$ cat src/rtl/lc3b_ctrl_pipe.sv
// lc3b_ctrl_pipe: control-word pipeline with per-stage valid, stall/hold, bubble insertion, flush and saturating bubble counter
module lc3b_ctrl_pipe #(
  parameter int WIDTH  = 40,
  parameter int STAGES = 4,
  parameter int CNT_W  = 16
) (
  input  logic                      clk,
  input  logic                      reset_n,
  input  logic                      in_valid,
  input  logic [WIDTH-1:0]          in_ctrl,
  output logic                      in_ready,
  input  logic [STAGES-1:0]         stall,
  input  logic [STAGES-1:0]         flush,
  output logic [STAGES-1:0]         stage_valid,
  output logic [STAGES*WIDTH-1:0]   stage_ctrl,
  output logic                      out_valid,
  output logic [WIDTH-1:0]          out_ctrl,
  output logic [CNT_W-1:0]          bubble_count
);
  logic [STAGES-1:0]             hold, hold_prev, valid_prev, v, nv;
  logic [STAGES-1:0][WIDTH-1:0]  c, ctrl_prev, nc;
  logic [CNT_W-1:0]              cnt;
  always_comb begin
    logic acc;
    acc  = 1'b0;
    hold = '0;
    for (int i = STAGES-1; i >= 0; i--) begin
      acc     = acc | stall[i];
      hold[i] = acc;
    end
  end
  assign hold_prev  = {hold[STAGES-2:0], 1'b0};
  assign valid_prev = {v[STAGES-2:0], in_valid};
  assign ctrl_prev  = {c[STAGES-2:0], in_ctrl & {WIDTH{in_valid}}};
  always_comb begin
    nv = '0;
    nc = '0;
    for (int i = 0; i < STAGES; i++) begin
      nv[i] = !flush[i] && (hold[i] ? v[i] : !hold_prev[i] && valid_prev[i]);
      nc[i] = (flush[i] || (!hold[i] && hold_prev[i])) ? '0 : hold[i] ? c[i] : ctrl_prev[i];
    end
  end
  always_ff @(posedge clk) begin
    if (!reset_n) begin
      v   <= '0;
      c   <= '0;
      cnt <= '0;
    end else begin
      v <= nv;
      c <= nc;
      if (!v[STAGES-1] && !(&cnt)) cnt <= cnt + CNT_W'(1);
    end
  end
  assign in_ready     = !hold[0];
  assign stage_valid  = v;
  assign stage_ctrl   = c;
  assign out_valid    = v[STAGES-1];
  assign out_ctrl     = c[STAGES-1];
  assign bubble_count = cnt;
endmodule

$ cat config.mk
export PLATFORM = asap7
export DESIGN_NAME = lc3b_ctrl_pipe
export DESIGN_NICKNAME = d
export VERILOG_FILES = /design/src/rtl/lc3b_ctrl_pipe.sv
export SDC_FILE = /design/constraint.sdc
export NUM_CORES = 1
export LEC_CHECK = 0
export ABC_AREA = 0
export BUFFER_PORTS_ARGS = -buffer_cell BUFx4_ASAP7_75t_R
export CORE_ASPECT_RATIO = 1.25
export CORE_MARGIN = 1
export CORE_UTILIZATION = 35
export CORNER = WC
export DETAILED_ROUTE_END_ITERATION = 8
export HOLD_SLACK_MARGIN = 8.0
export PLACE_DENSITY = 0.68
export SYNTH_ARGS = -nofsm -noshare
export SYNTH_HDL_FRONTEND = slang
export SYNTH_SLANG_ARGS = --single-unit
$ cat constraint.sdc
# times in ps, capacitances in fF
create_clock -name clk -period 810 [get_ports clk]
set_clock_uncertainty 20 [all_clocks]
set_input_delay 162 -clock clk [delete_from_list [all_inputs] [get_ports clk]]
set_output_delay 162 -clock clk [all_outputs]
set_load 2 [all_outputs]
==> out/qor.yml <==
setup_slack_ps: 213
num_vias: 7871
final_util_pct: 39.6
cp.required_ps: 628
die-area_um2: 449
dp_slack_ps: 196
dieWidth_um: 19.2
worstMarginPinSlew_ps: 217
ys_ff_latch: 180
wl_m4_um: 217
syn_avg_cell_area_um2: 0.113
grt_pass1_vias: 7172
path_class: "input pin to output port"
status: "finished, final reports clean"
routedWlPerCell_um: 2.05
portBuffers: 272
timing.rr.end: "bubble_count[14]"
grt_max_degree: 65
overflow: 0
post-route-period-util_pct: 73.6
synth_nets: 1191
switching_share_pct: 22.2
grt_pass1_wl_mm: 3.90
slew_headroom_pct: 32.1
root_buffer: "BUFx8"
synthToLayoutAreaGrowth_pct: 12.2
setup_violations: 0
dr.pass1.iters: 3
die_height_um: 23.5
dp.final_hpwl_mm: 2.06
synth_ff_type: "DFFHQNx1"
dp_cells: 1238
path_clk_slew_ps: 19
initial_core_util_pct: 35.3
ant_nets: 0
row_count: 79
ys_types: 29
io_pins: 273
first_iter_violations: 197
synth-seq-area-share_pct: 40.7
hp-class: "flop to flop"
power_density_nw_per_um2: 3370
reg2reg_slack_ps: 366
holdWs_ps: 64.7
cts_setup_buffers: 0
wl_m2_mm: 1.13
pwr-share-seq_pct: 44.4
stdcell_count: 1269
layout_common_cells: "BUFx4, INVx1, DFFHQNx1"
reg2reg_depth: 5
ctsResizeCount: 0
hold_depth: 1
routed_wl_mm: 2.61
coreArea_um2: 365
p_sw_mw: 0.108
drive_gt1_share_pct: 47.8
arrival_ps: 415
fin_tns_setup_ps: 0
power_leakage_nw: 2420
netlist_instances: 1140
rsz0062_at_grt: "no"
layout_commonest_cell: "BUFx4"
wl_m3_mm: 1.12
cts_sinks: 180
yosys_warnings: 1
crit_path_start_kind: "input pin"
ctsHoldBuffers: 0
viasPerCell: 6.20
clk_latency_ps: 114
clk_path_buf_depth: 2
grt_usage_pct: 6.96
n_antenna_cell: 0
post-route-drc-count: 0
hold_viol: 0
fmax_ghz: 1.68
critPathCaptureType: "output port"
fin_nets: 1150
highest_layer: "M5"
ir_drop_mv: 1.60
timing.rr.start: "bubble_count[1]"
pwr-share-comb_pct: 8.9
cp_max_fo: 23
drv_cap: 0
cts_tree: "done"
cts_buffers: 17
async_reset_ff_share_pct: 0
slew_violations: 0
p_int_mw: 0.376
syn_area_um2: 129
hold_start: "bubble_count[15]"
cts_max_level: 4
clkPwrFrac_pct: 46.7
holdPathEnd: "bubble_count[15]"
finalCriticalPeriod_ps: 597
place_congestion: 0.557
logic make-up (layout without fill, tap and decap cells):
group / Yosys count / after routing / synth area share, %
buf+inv: 526 / 497 / 25.5
simple gates: 249 / 249 / 17.4
compound gates: 181 / 181 / 15.8
flops: 180 / 180 / 40.7
xor+xnor: 4 / 4 / 0.520
worst max-delay path, stage by stage:
cell and delay, ps:
BUFx4 58, OR3x1 94, NOR2x2 39, BUFx4 52
sequential cells by signal, summed over array words and instances (netlist names):
signal / cells
stage_ctrl: 120
bubble_count: 16
out_ctrl: 40
stage_valid: 4
metal layers:
metal / GRT usage, % / vias to the layer above
M1: - / 3204
M2: 16.6 / 4062
M3: 12.3 / 432
M4: 2.70 / 173
M5: 2.81 / 0
M6: 0 / 0
M7: 0 / -
per-stage QoR:
stage               cell area, µm²  total power, mW
floorplan                      129            0.257
global placement               137            0.266
detailed placement             137            0.266
CTS                            145            0.491
global route                   145            0.500
finish                         145            0.487
area by class of cell:
class | count | area, µm²
Tap cell | 158 | 4.61
Multi-Input combinational cell | 434 | 43.5
Clock buffer | 23 | 6.65
Timing Repair Buffer | 279 | 28.4
Sequential cell | 180 | 52.5
Inverter | 187 | 8.19
Clock inverter | 8 | 0.744
Fill cell | 1759 | 221
worst max path at each step:
stage | startpoint | slack (ps) | endpoint
final | stall[3] | 213 | in_ready
after detailed placement | stall[3] | 196 | stage_ctrl[28]
after floorplan | stall[1] | 286 | in_ready
after global placement | stall[3] | 200 | stage_ctrl[1]
after global routing | stall[3] | 202 | in_ready
after CTS | stall[3] | 217 | in_ready
cell usage after synthesis, drive strengths merged, types with 5 or more instances:
cell type    n  area, µm²
DFFHQN     180       52.5
AND3        52       4.59
OA211      124       14.5
AO21         8      0.700
OA21        41       4.18
BUF        339       24.7
OR4          5      0.539
NOR2        46       4.14
OR2         40       3.50
INV        187       8.18
NAND2       87       7.61
OR3         10      0.875
power by group through the flow:
stage / clock network [mW] / logic [mW] / registers (mW)
final: 0.227 / 0.0431 / 0.216
after global routing: 0.238 / 0.0456 / 0.216
after CTS: 0.231 / 0.0436 / 0.216
after detailed placement: 0 / 0.0436 / 0.223
after global placement: 0 / 0.0433 / 0.223
after floorplan: 0 / 0.0341 / 0.222
Power figures use the tool's default switching activity.
